--- src/rtl/alu_pkg.sv ---
// alu_pkg: shared types and defaults for the sequential ALU.
//   alu_op_t    - 4-bit operation codes
//   alu_state_t - handshake FSM states
//   ALU_WIDTH   - default datapath width
package alu_pkg;

  localparam int ALU_WIDTH = 32;

  typedef enum logic [3:0] {
    OP_AND  = 4'b0000,
    OP_OR   = 4'b0001,
    OP_ADD  = 4'b0010,
    OP_SUB  = 4'b0110,
    OP_SLT  = 4'b0111,
    OP_MULT = 4'b1000,
    OP_DIVU = 4'b1001,
    OP_NOR  = 4'b1100,
    OP_SLL  = 4'b1110,
    OP_SRL  = 4'b1111
  } alu_op_t;

  typedef enum logic {
    IDLE = 1'b0,
    BUSY = 1'b1
  } alu_state_t;

endpackage

--- src/rtl/seq_muldiv.sv ---
// seq_muldiv: iterative unsigned multiply (shift-add) / restoring divide,
// one bit per cycle, sharing a single 2*WIDTH accumulator.
//   clk, reset - clock, async active-high reset
//   start      - load a/b/mode and begin WIDTH iterations
//   mode       - 0: multiply, 1: divide
//   a, b       - multiplicand/multiplier or dividend/divisor
//   done       - high during the final iteration cycle
//   lo, hi     - final values (valid while done): product low/high or
//                quotient/remainder
module seq_muldiv #(
  parameter int WIDTH = 32,
  parameter int SW    = $clog2(WIDTH)
) (
  input  logic             clk,
  input  logic             reset,
  input  logic             start,
  input  logic             mode,
  input  logic [WIDTH-1:0] a,
  input  logic [WIDTH-1:0] b,
  output logic             done,
  output logic [WIDTH-1:0] lo,
  output logic [WIDTH-1:0] hi
);

  localparam logic [SW:0] CNT_INIT = (SW+1)'(WIDTH);

  // Multiply: {partial product, remaining multiplier bits}.
  // Divide:   {partial remainder, remaining dividend / quotient bits}.
  logic [2*WIDTH-1:0] acc, acc_nxt;
  logic [WIDTH-1:0]   b_r;
  logic               mode_r;
  logic [SW:0]        cnt;

  logic [WIDTH:0] mul_sum;
  logic [WIDTH:0] div_rem;

  always_comb begin
    mul_sum = {1'b0, acc[2*WIDTH-1:WIDTH]} + (acc[0] ? {1'b0, b_r} : '0);
    div_rem = {acc[2*WIDTH-1:WIDTH], acc[WIDTH-1]};
    if (!mode_r) begin
      acc_nxt = {mul_sum, acc[WIDTH-1:1]};
    end else if (div_rem >= {1'b0, b_r}) begin
      // Divisor of zero always takes this branch: quotient ends all ones and
      // the dividend shifts unchanged into the remainder half.
      acc_nxt = {WIDTH'(div_rem - {1'b0, b_r}), acc[WIDTH-2:0], 1'b1};
    end else begin
      acc_nxt = {div_rem[WIDTH-1:0], acc[WIDTH-2:0], 1'b0};
    end
  end

  always_ff @(posedge clk or posedge reset) begin
    if (reset) begin
      acc    <= '0;
      b_r    <= '0;
      mode_r <= 1'b0;
      cnt    <= '0;
    end else if (start) begin
      acc    <= {{WIDTH{1'b0}}, a};
      b_r    <= b;
      mode_r <= mode;
      cnt    <= CNT_INIT;
    end else if (cnt != '0) begin
      acc <= acc_nxt;
      cnt <= cnt - 1'b1;
    end
  end

  // Results are taken from the final iteration's next-state so the top can
  // register them on the same edge the counter expires.
  assign done = (cnt == (SW+1)'(1));
  assign lo   = acc_nxt[WIDTH-1:0];
  assign hi   = acc_nxt[2*WIDTH-1:WIDTH];

endmodule

--- src/rtl/seq_alu.sv ---
// seq_alu: EX-stage ALU with single-cycle logic/arith/shift ops and
// iterative MULT/DIVU behind a valid/ready handshake.
//   clk, reset          - clock, async active-high reset
//   in_valid, in_ready  - request handshake (ready low while MULT/DIVU runs)
//   alu_ctrl            - operation code (alu_op_t)
//   rs, rt, shamt       - operands and shift amount
//   out_valid           - one-cycle pulse when result/hi/zero update
//   result, hi, zero    - registered results, held between pulses
module seq_alu
  import alu_pkg::*;
#(
  parameter int WIDTH = ALU_WIDTH,
  parameter int SW    = $clog2(WIDTH)
) (
  input  logic             clk,
  input  logic             reset,
  input  logic             in_valid,
  output logic             in_ready,
  input  logic [3:0]       alu_ctrl,
  input  logic [WIDTH-1:0] rs,
  input  logic [WIDTH-1:0] rt,
  input  logic [SW-1:0]    shamt,
  output logic             out_valid,
  output logic [WIDTH-1:0] result,
  output logic [WIDTH-1:0] hi,
  output logic             zero
);

  alu_state_t       state, state_nxt;
  alu_op_t          op;
  logic             accept, is_iter, sc_legal, start;
  logic [WIDTH-1:0] sc_res;
  logic             md_done;
  logic [WIDTH-1:0] md_lo, md_hi;

  // Single-cycle datapath and decode.
  always_comb begin
    op       = alu_op_t'(alu_ctrl);
    is_iter  = 1'b0;
    sc_legal = 1'b1;
    sc_res   = '0;
    case (op)
      OP_AND:  sc_res = rs & rt;
      OP_OR:   sc_res = rs | rt;
      OP_ADD:  sc_res = rs + rt;
      OP_SUB:  sc_res = rs - rt;
      OP_SLT:  sc_res = {{(WIDTH-1){1'b0}}, $signed(rs) < $signed(rt)};
      OP_NOR:  sc_res = ~(rs | rt);
      OP_SLL:  sc_res = rt << shamt;
      OP_SRL:  sc_res = rt >> shamt;
      OP_MULT, OP_DIVU: begin
        is_iter  = 1'b1;
        sc_legal = 1'b0;
      end
      default: sc_legal = 1'b0;
    endcase
  end

  always_ff @(posedge clk or posedge reset) begin
    if (reset) state <= IDLE;
    else       state <= state_nxt;
  end

  always_comb begin
    state_nxt = state;
    in_ready  = 1'b0;
    start     = 1'b0;
    accept    = 1'b0;
    case (state)
      IDLE: begin
        in_ready = 1'b1;
        accept   = in_valid;
        if (in_valid && is_iter) begin
          start     = 1'b1;
          state_nxt = BUSY;
        end
      end
      BUSY: if (md_done) state_nxt = IDLE;
      default: state_nxt = IDLE;
    endcase
  end

  seq_muldiv #(.WIDTH(WIDTH), .SW(SW)) u_muldiv (
    .clk   (clk),
    .reset (reset),
    .start (start),
    .mode  (alu_ctrl[0]),
    .a     (rs),
    .b     (rt),
    .done  (md_done),
    .lo    (md_lo),
    .hi    (md_hi)
  );

  // Output registers. Illegal codes still pulse but leave hi alone.
  always_ff @(posedge clk or posedge reset) begin
    if (reset) begin
      out_valid <= 1'b0;
      result    <= '0;
      hi        <= '0;
      zero      <= 1'b1;
    end else begin
      out_valid <= 1'b0;
      if (accept && !is_iter) begin
        out_valid <= 1'b1;
        result    <= sc_legal ? sc_res : '0;
        zero      <= sc_legal ? (sc_res == '0) : 1'b1;
      end else if (state == BUSY && md_done) begin
        out_valid <= 1'b1;
        result    <= md_lo;
        hi        <= md_hi;
        zero      <= (md_lo == '0);
      end
    end
  end

endmodule

--- config.mk ---
export PLATFORM = ihp-sg13g2
export DESIGN_NAME = seq_alu
export DESIGN_NICKNAME = d
export VERILOG_FILES = /design/src/rtl/alu_pkg.sv /design/src/rtl/seq_muldiv.sv /design/src/rtl/seq_alu.sv
export SDC_FILE = /design/constraint.sdc
export NUM_CORES = 1
export LEC_CHECK = 0
export BUFFER_PORTS_ARGS = -buffer_cell sg13g2_buf_2
export CAP_MARGIN = 10
export CORE_UTILIZATION = 48
export DETAILED_ROUTE_END_ITERATION = 12
export PLACE_DENSITY_LB_ADDON = 0.08
export SKIP_LAST_GASP = 1
export SYNTH_ARGS = -nofsm -noshare
export SYNTH_HDL_FRONTEND = slang
export SYNTH_HIERARCHICAL = 1
export SYNTH_SLANG_ARGS = --single-unit
export TNS_END_PERCENT = 30
--- constraint.sdc ---
create_clock -name clk -period 4.4 [get_ports clk]
set_input_delay 0.88 -clock clk [delete_from_list [all_inputs] [get_ports clk]]
set_output_delay 0.88 -clock clk [all_outputs]
set_load 0.02 [all_outputs]
==> results.cfg, run 1 <==
[outcome]
status = finished with violations
failed_checks = max-fanout violations

[floorplanning]
die_y_um = 318
taps = 0
dieArea_mm2 = 0.101
rows = 74
die_x_um = 318
core_area_mm2 = 0.0789
boundaryPins = 143
start_util = 0.486

[route]
remaining_drc_errors = 0
dr.pass1.iters = 5
routedWlPerCell_um = 33.9
ant_nets = 0
num_vias = 23600
drt_iter0_markers = 1910
vias_per_cell = 7.24
drt_wl_total_mm = 111

[setup_path]
critical_path.top_delay_family = simple AND/OR/NAND/NOR gates
cp.buffers_inverters = 2
crit_path_cell_trace = buf_2, buf_1, a22oi_1, or4_1, nand3_1, nand3_1, a21oi_1, nor3_1, o21ai_1, nand3_1, a21o_1, a21oi_1, nor2_1, mux2_1, a221oi_1, nand4_1, or4_1, nor4_2, a22oi_1
r2r_cells = 17
cp-end-kind = register
startpoint = rs[0]
rrSetupSlack_ns = 1.01
r2r-end = zero
worstSetupPathType = in -> reg
r2r_start = u_muldiv/b_r[1]
cp.arrival_ns = 4.08
worst_path_max_delay_cell = a21oi_1
path_depth = 19
start_kind = primary input
crit_fanout = 8
cp_data_required_time_ns = 4.56
worst_path_largest_cell_delay_ns = 0.33
cp_common_cell = nand3_1
crit_path_end = zero

[final_layout]
instances_no_fill = 3262
nNetsFinal = 3330
final_common_cell = buf_1
final_cell_mix = 348 x buf_1, 318 x nand2_1, 308 x o21ai_1
drive_gt1_frac = 0.0674
fin_util = 0.528
area_delta_synth_final_pct = 8.65
stdcell_area_mm2 = 0.0417
antenna-diode-count = 0

[clock_network]
clock_path_buffers = 3
clock_sinks = 170
clk_pin_slew_ns = 0.02
cts_tree = built
cts_root_buf = buf_16
cts_buffers = 49
cts-resized-gates = 0
htreeDepth = 5
holdBufCountCts = 0
cts_post_setup_buffers_inserted = 0
clock_latency_ns = 0.30

[sta]
clock.fmax_ghz = 0.255
slew-limit-headroom = 0.674
hold_viol_final = 0
rsz0062_at_grt = no
skew_ns = 0.0141
drv_fanout = 1
final_max_slew_viol_count = 0
fin_hold_ws_ns = 0.311
worst_pin_slew_ns = 0.817
fin_tns_setup_ns = 0
finalSetupViolations = 0
post-route-period-util = 0.892
finalCriticalPeriod_ns = 3.92

[grt]
grt_pass1_wl_mm = 166
grt_max_degree = 17
antenna_found_initial = 0
first_global_vias = 22900
grt-ovfl-total = 0
grt_usage = 0.140

[placed_design]
place_inst = 3203
io_buffers = 142
gp_congestion = 0.569
hpwl_mm = 91.6
placed_cell_area_mm2 = 0.0394

[yosys]
syn_inst = 3051
netlist_area_mm2 = 0.0384
synth.largest_area_cell = dfrbpq_1
syn_area_per_cell_um2 = 12.6
ys_types = 39
synth_area_leaders = dfrbpq_1 22%, mux2_1 10%, o21ai_1 7.3%
ys_seq_area_frac = 0.217
ys_seq_elements = 170
synth_top_area_share = 0.217
ys_warn_count = 4
synth.net_count = 3127

[pwr]
peakVddDrop_v = 0.00591
p_leak_nw = 2520
powerDensity_mw_per_mm2 = 130

[min_path]
hp-class = reg -> reg

[run]
drv_cap = 0
cell type report:
class / count / area (um^2)
fill: 4753 / 37200
multi-input combinational: 2420 / 26500
sequential: 170 / 8330
timing repair buffer: 504 / 3970
clock buffer: 49 / 2220
inverter: 109 / 595
clock inverter: 10 / 54.4
cell usage after synthesis:
cell type and n:
nor2_2 1, a21o_1 74, xor2_1 56, o21ai_1 308
nor4_2 6, dfrbpq_1 170, or3_1 17, inv_1 108
buf_8 7, nand3b_1 18, nor3_1 110, a21oi_1 215
and3_1 25, buf_2 46, nand2b_1 110, a21oi_2 2
buf_16 2, nand4_1 40, buf_1 284, a221oi_1 82
nor2_1 242, and4_1 9, mux4_1 44, nor3_2 2
a22oi_1 104, or4_1 14, nor4_1 32, buf_4 13
inv_2 1, mux2_2 1, nand2b_2 1, mux2_1 215
nor2b_1 78, nand2_1 318, nor2b_2 1, xnor2_1 104
and2_1 61, or2_1 31, nand3_1 99
worst min-delay path by stage:
stage / start / to / slack, ns / depth (start not counted)
finish: u_muldiv/cnt[0] / u_muldiv/cnt[0] / 0.31 / 1
detailed placement: u_muldiv/cnt[0] / u_muldiv/cnt[0] / 0.30 / 1
CTS: u_muldiv/cnt[0] / u_muldiv/cnt[0] / 0.31 / 1
global route: u_muldiv/cnt[0] / u_muldiv/cnt[0] / 0.32 / 1
floorplan: u_muldiv/cnt[0] / u_muldiv/cnt[0] / 0.28 / 1
global placement: u_muldiv/cnt[2] / u_muldiv/cnt[2] / 0.30 / 2
stage by stage:
stage	setup slack, ns	total power, mW
floorplan	0.728	2.88
global placement	0.370	3.16
detailed placement	0.225	3.17
CTS	0.554	5.43
global route	0.279	5.62
finish	0.476	5.44
sequential cells by signal, summed over array words and instances, names as in the netlist:
register,flops
hi,32
out_valid,1
result,32
state,1
u_muldiv/acc,64
u_muldiv/b_r,32
u_muldiv/cnt,6
u_muldiv/mode_r,1
zero,1
cells by family (layout without fill, tap and decap cells):
| kind of cell | count (synthesis) | in the layout | synth area share |
|---|---|---|---|
| AND/OR/NAND/NOR | 1215 | 1215 | 0.276 |
| multiplexers | 260 | 260 | 0.146 |
| XOR/XNOR | 160 | 160 | 0.0605 |
| flip-flops | 170 | 170 | 0.217 |
| AO/OA/AOI/OAI | 785 | 785 | 0.209 |
| buffers and inverters | 461 | 672 | 0.0917 |
routing by layer:
metal   GRT usage  wire length (um)  part of all wire
Metal2      0.344             53500              0.48
Metal3      0.219             48900              0.44
Metal4    0.00922              8090             0.073
Metal5          0               121            0.0011
worst register-to-register path: cells and delay by family, from the launching register on:
family                 cells  stage delay, ns
flip-flops                 1            0.19
buffers and inverters      1            0.17
AO/OA/AOI/OAI              8            1.28
AND/OR/NAND/NOR            7            1.40
multiplexers               1            0.21
power by group:
part	internal [mW]	total [mW]	switching, mW
clock	1.62	2.26	0.635
combinational	0.431	1.08	0.653
sequential	2.07	2.10	0.0300
total	4.12	5.44	1.32
(Power assumes the default switching activity.)
==> run 2, diff against run 1 <==
--- a/config.mk
+++ b/config.mk
@@ -7,8 +7,10 @@
 export LEC_CHECK = 0
 export BUFFER_PORTS_ARGS = -buffer_cell sg13g2_buf_2
 export CAP_MARGIN = 10
+export CORE_ASPECT_RATIO = 1.2
 export CORE_UTILIZATION = 48
 export DETAILED_ROUTE_END_ITERATION = 12
+export MAX_ROUTING_LAYER = Metal4
 export PLACE_DENSITY_LB_ADDON = 0.08
 export SKIP_LAST_GASP = 1
 export SYNTH_ARGS = -nofsm -noshare
==> constraint.sdc (replaced) <==
create_clock -name clk -period 4.6 [get_ports clk]
set_input_delay 0.92 -clock clk [delete_from_list [all_inputs] [get_ports clk]]
set_output_delay 0.92 -clock clk [all_outputs]
set_load 0.02 [all_outputs]
==> run 2 against run 1 <==
Compared with the run above: the run still ends with max-fanout violations unresolved; register-to-register slack lost 0.18 ns; wire length grew 3.1%; global-route usage grew 5.9 points; utilization shrank 0.13 points; sequential cell count stayed put; sequential power decreased by 4%; total power decreased by 4.1%; critical path depth is the same; combinational power about the same; clock power decreased by 4%; critical endpoint unchanged; first-iteration DRC count is 24% higher.
==> results.cfg, run 2 (synthesis gave the netlist of run 1 again) <==
[clock_network]
cts-resized-gates = 0
cts_buffers = 49
cts_tree = built
htreeDepth = 5
clock_latency_ns = 0.30
clock_sinks = 170
cts_root_buf = buf_16
holdBufCountCts = 0
clk_pin_slew_ns = 0.02
cts_post_setup_buffers_inserted = 0
clock_path_buffers = 3

[sta]
rsz0062_at_grt = no
clock.fmax_ghz = 0.249
fin_tns_setup_ns = 0
skew_ns = 0.0139
finalSetupViolations = 0
worst_pin_slew_ns = 1.02
finalCriticalPeriod_ns = 4.02
fin_hold_ws_ns = 0.312
hold_viol_final = 0
drv_fanout = 1
post-route-period-util = 0.875
slew-limit-headroom = 0.594
final_max_slew_viol_count = 0

[pwr]
clockPowerShare = 0.414
powerDensity_mw_per_mm2 = 125
power.switching_mw = 1.28
seqPwrFrac = 0.385
p_leak_nw = 2520
p_comb_frac = 0.201
peakVddDrop_v = 0.00427
intPower_mw = 3.93
p_sw_frac = 0.245

[floorplanning]
rows = 81
core_area_mm2 = 0.0789
die_y_um = 345
start_util = 0.486
taps = 0
dieArea_mm2 = 0.101
boundaryPins = 143
die_x_um = 293

[route]
drt_iter0_markers = 2375
wl_metal3_mm = 47.0
drt_wl_total_mm = 114
remaining_drc_errors = 0
wl_metal2_mm = 56.3
num_vias = 24100
vias_per_cell = 7.43
routedWlPerCell_um = 35.1
metal4WireLength_mm = 10.6
dr.pass1.iters = 7
ant_nets = 0

[setup_path]
cp_data_required_time_ns = 4.77
cp-end-kind = register
worstSetupPathType = in -> reg
rrSetupSlack_ns = 0.83
cp.arrival_ns = 4.19
crit_fanout = 8
start_kind = primary input

[grt]
grt_max_degree = 17
grt_usage = 0.199
grt_pass1_wl_mm = 168
grt-ovfl-total = 0
antenna_found_initial = 0
first_global_vias = 22500

[outcome]
failed_checks = max-fanout violations
status = finished with violations

[final_layout]
stdcell_area_mm2 = 0.0416
nNetsFinal = 3316
final_common_cell = buf_1
area_delta_synth_final_pct = 8.35
largest_reg_flops = 64
final_cell_mix = 339 x buf_1, 318 x nand2_1, 308 x o21ai_1
top_register = u_muldiv/acc
drive_gt1_frac = 0.0662
nFillCells = 4760
antenna-diode-count = 0

[placed_design]
hpwl_mm = 94.5
gp_congestion = 0.767
placed_cell_area_mm2 = 0.0393
io_buffers = 142

[min_path]
hp-class = reg -> reg

[run]
drv_cap = 0
[run 2: critical path, cell delays in order]
cell and delay (ns):
buf_2 0.12, buf_8 0.12, buf_1 0.18, buf_1 0.20
o21ai_1 0.13, nor2b_1 0.15, mux2_1 0.21, mux2_1 0.20
a22oi_1 0.15, nand4_1 0.15, a221oi_1 0.25, nand3_1 0.17
or4_1 0.21, or4_1 0.26, nor4_1 0.16, nand4_1 0.20
or4_1 0.21, nor4_2 0.09, a22oi_1 0.09
[run 2: path summary, 6_finish.rpt]
check / startpoint / end / cells after the start
max in group asynchronous: reset / hi[0] / 6
min in group asynchronous: reset / result[30] / 2
setup / recovery: shamt[0] / zero / 19
setup reg to reg: u_muldiv/acc[31] / zero / 16
hold reg to reg: hi[1] / hi[1] / 1
hold / removal: hi[1] / hi[1] / 1
[run 2: routing by layer]
layer   vias up  part of all wire  GRT usage
Metal1    11300                 -          -
Metal2    11500              0.49      0.370
Metal3     1403              0.41      0.210
Metal4        0             0.093     0.0130
Metal5        -                 0          -
[run 2: per-stage QoR]
stage | utilization | worst slack [ns] | total power, mW | instances
after global routing | 0.527 | 0.272 | 5.38 | 3248
after CTS | 0.527 | 0.639 | 5.21 | 3248
after global placement | 0.498 | 0.349 | 3.03 | 3189
final | 0.527 | 0.577 | 5.22 | 3248
after detailed placement | 0.498 | 0.317 | 3.04 | 3189
after floorplan | - | 0.888 | 2.75 | 3051
[run 2: power by group through the flow]
stage                     Combinational (mW)  Sequential (mW)  Clock [mW]
after global placement                  1.01             2.02           0
after global routing                    1.13             2.01        2.24
after floorplan                        0.734             2.02           0
after detailed placement                1.02             2.02           0
after CTS                               1.02             2.01        2.17
final                                   1.05             2.01        2.16
[run 2: area by class of cell]
class	count	area, um^2	share of cell area
clock inverters	10	54.4	0.00131
repair buffers	490	3850	0.0926
multi-input cells	2420	26500	0.638
clock buffers	49	2220	0.0534
flip-flops and latches	170	8330	0.200
inverters	109	595	0.0143
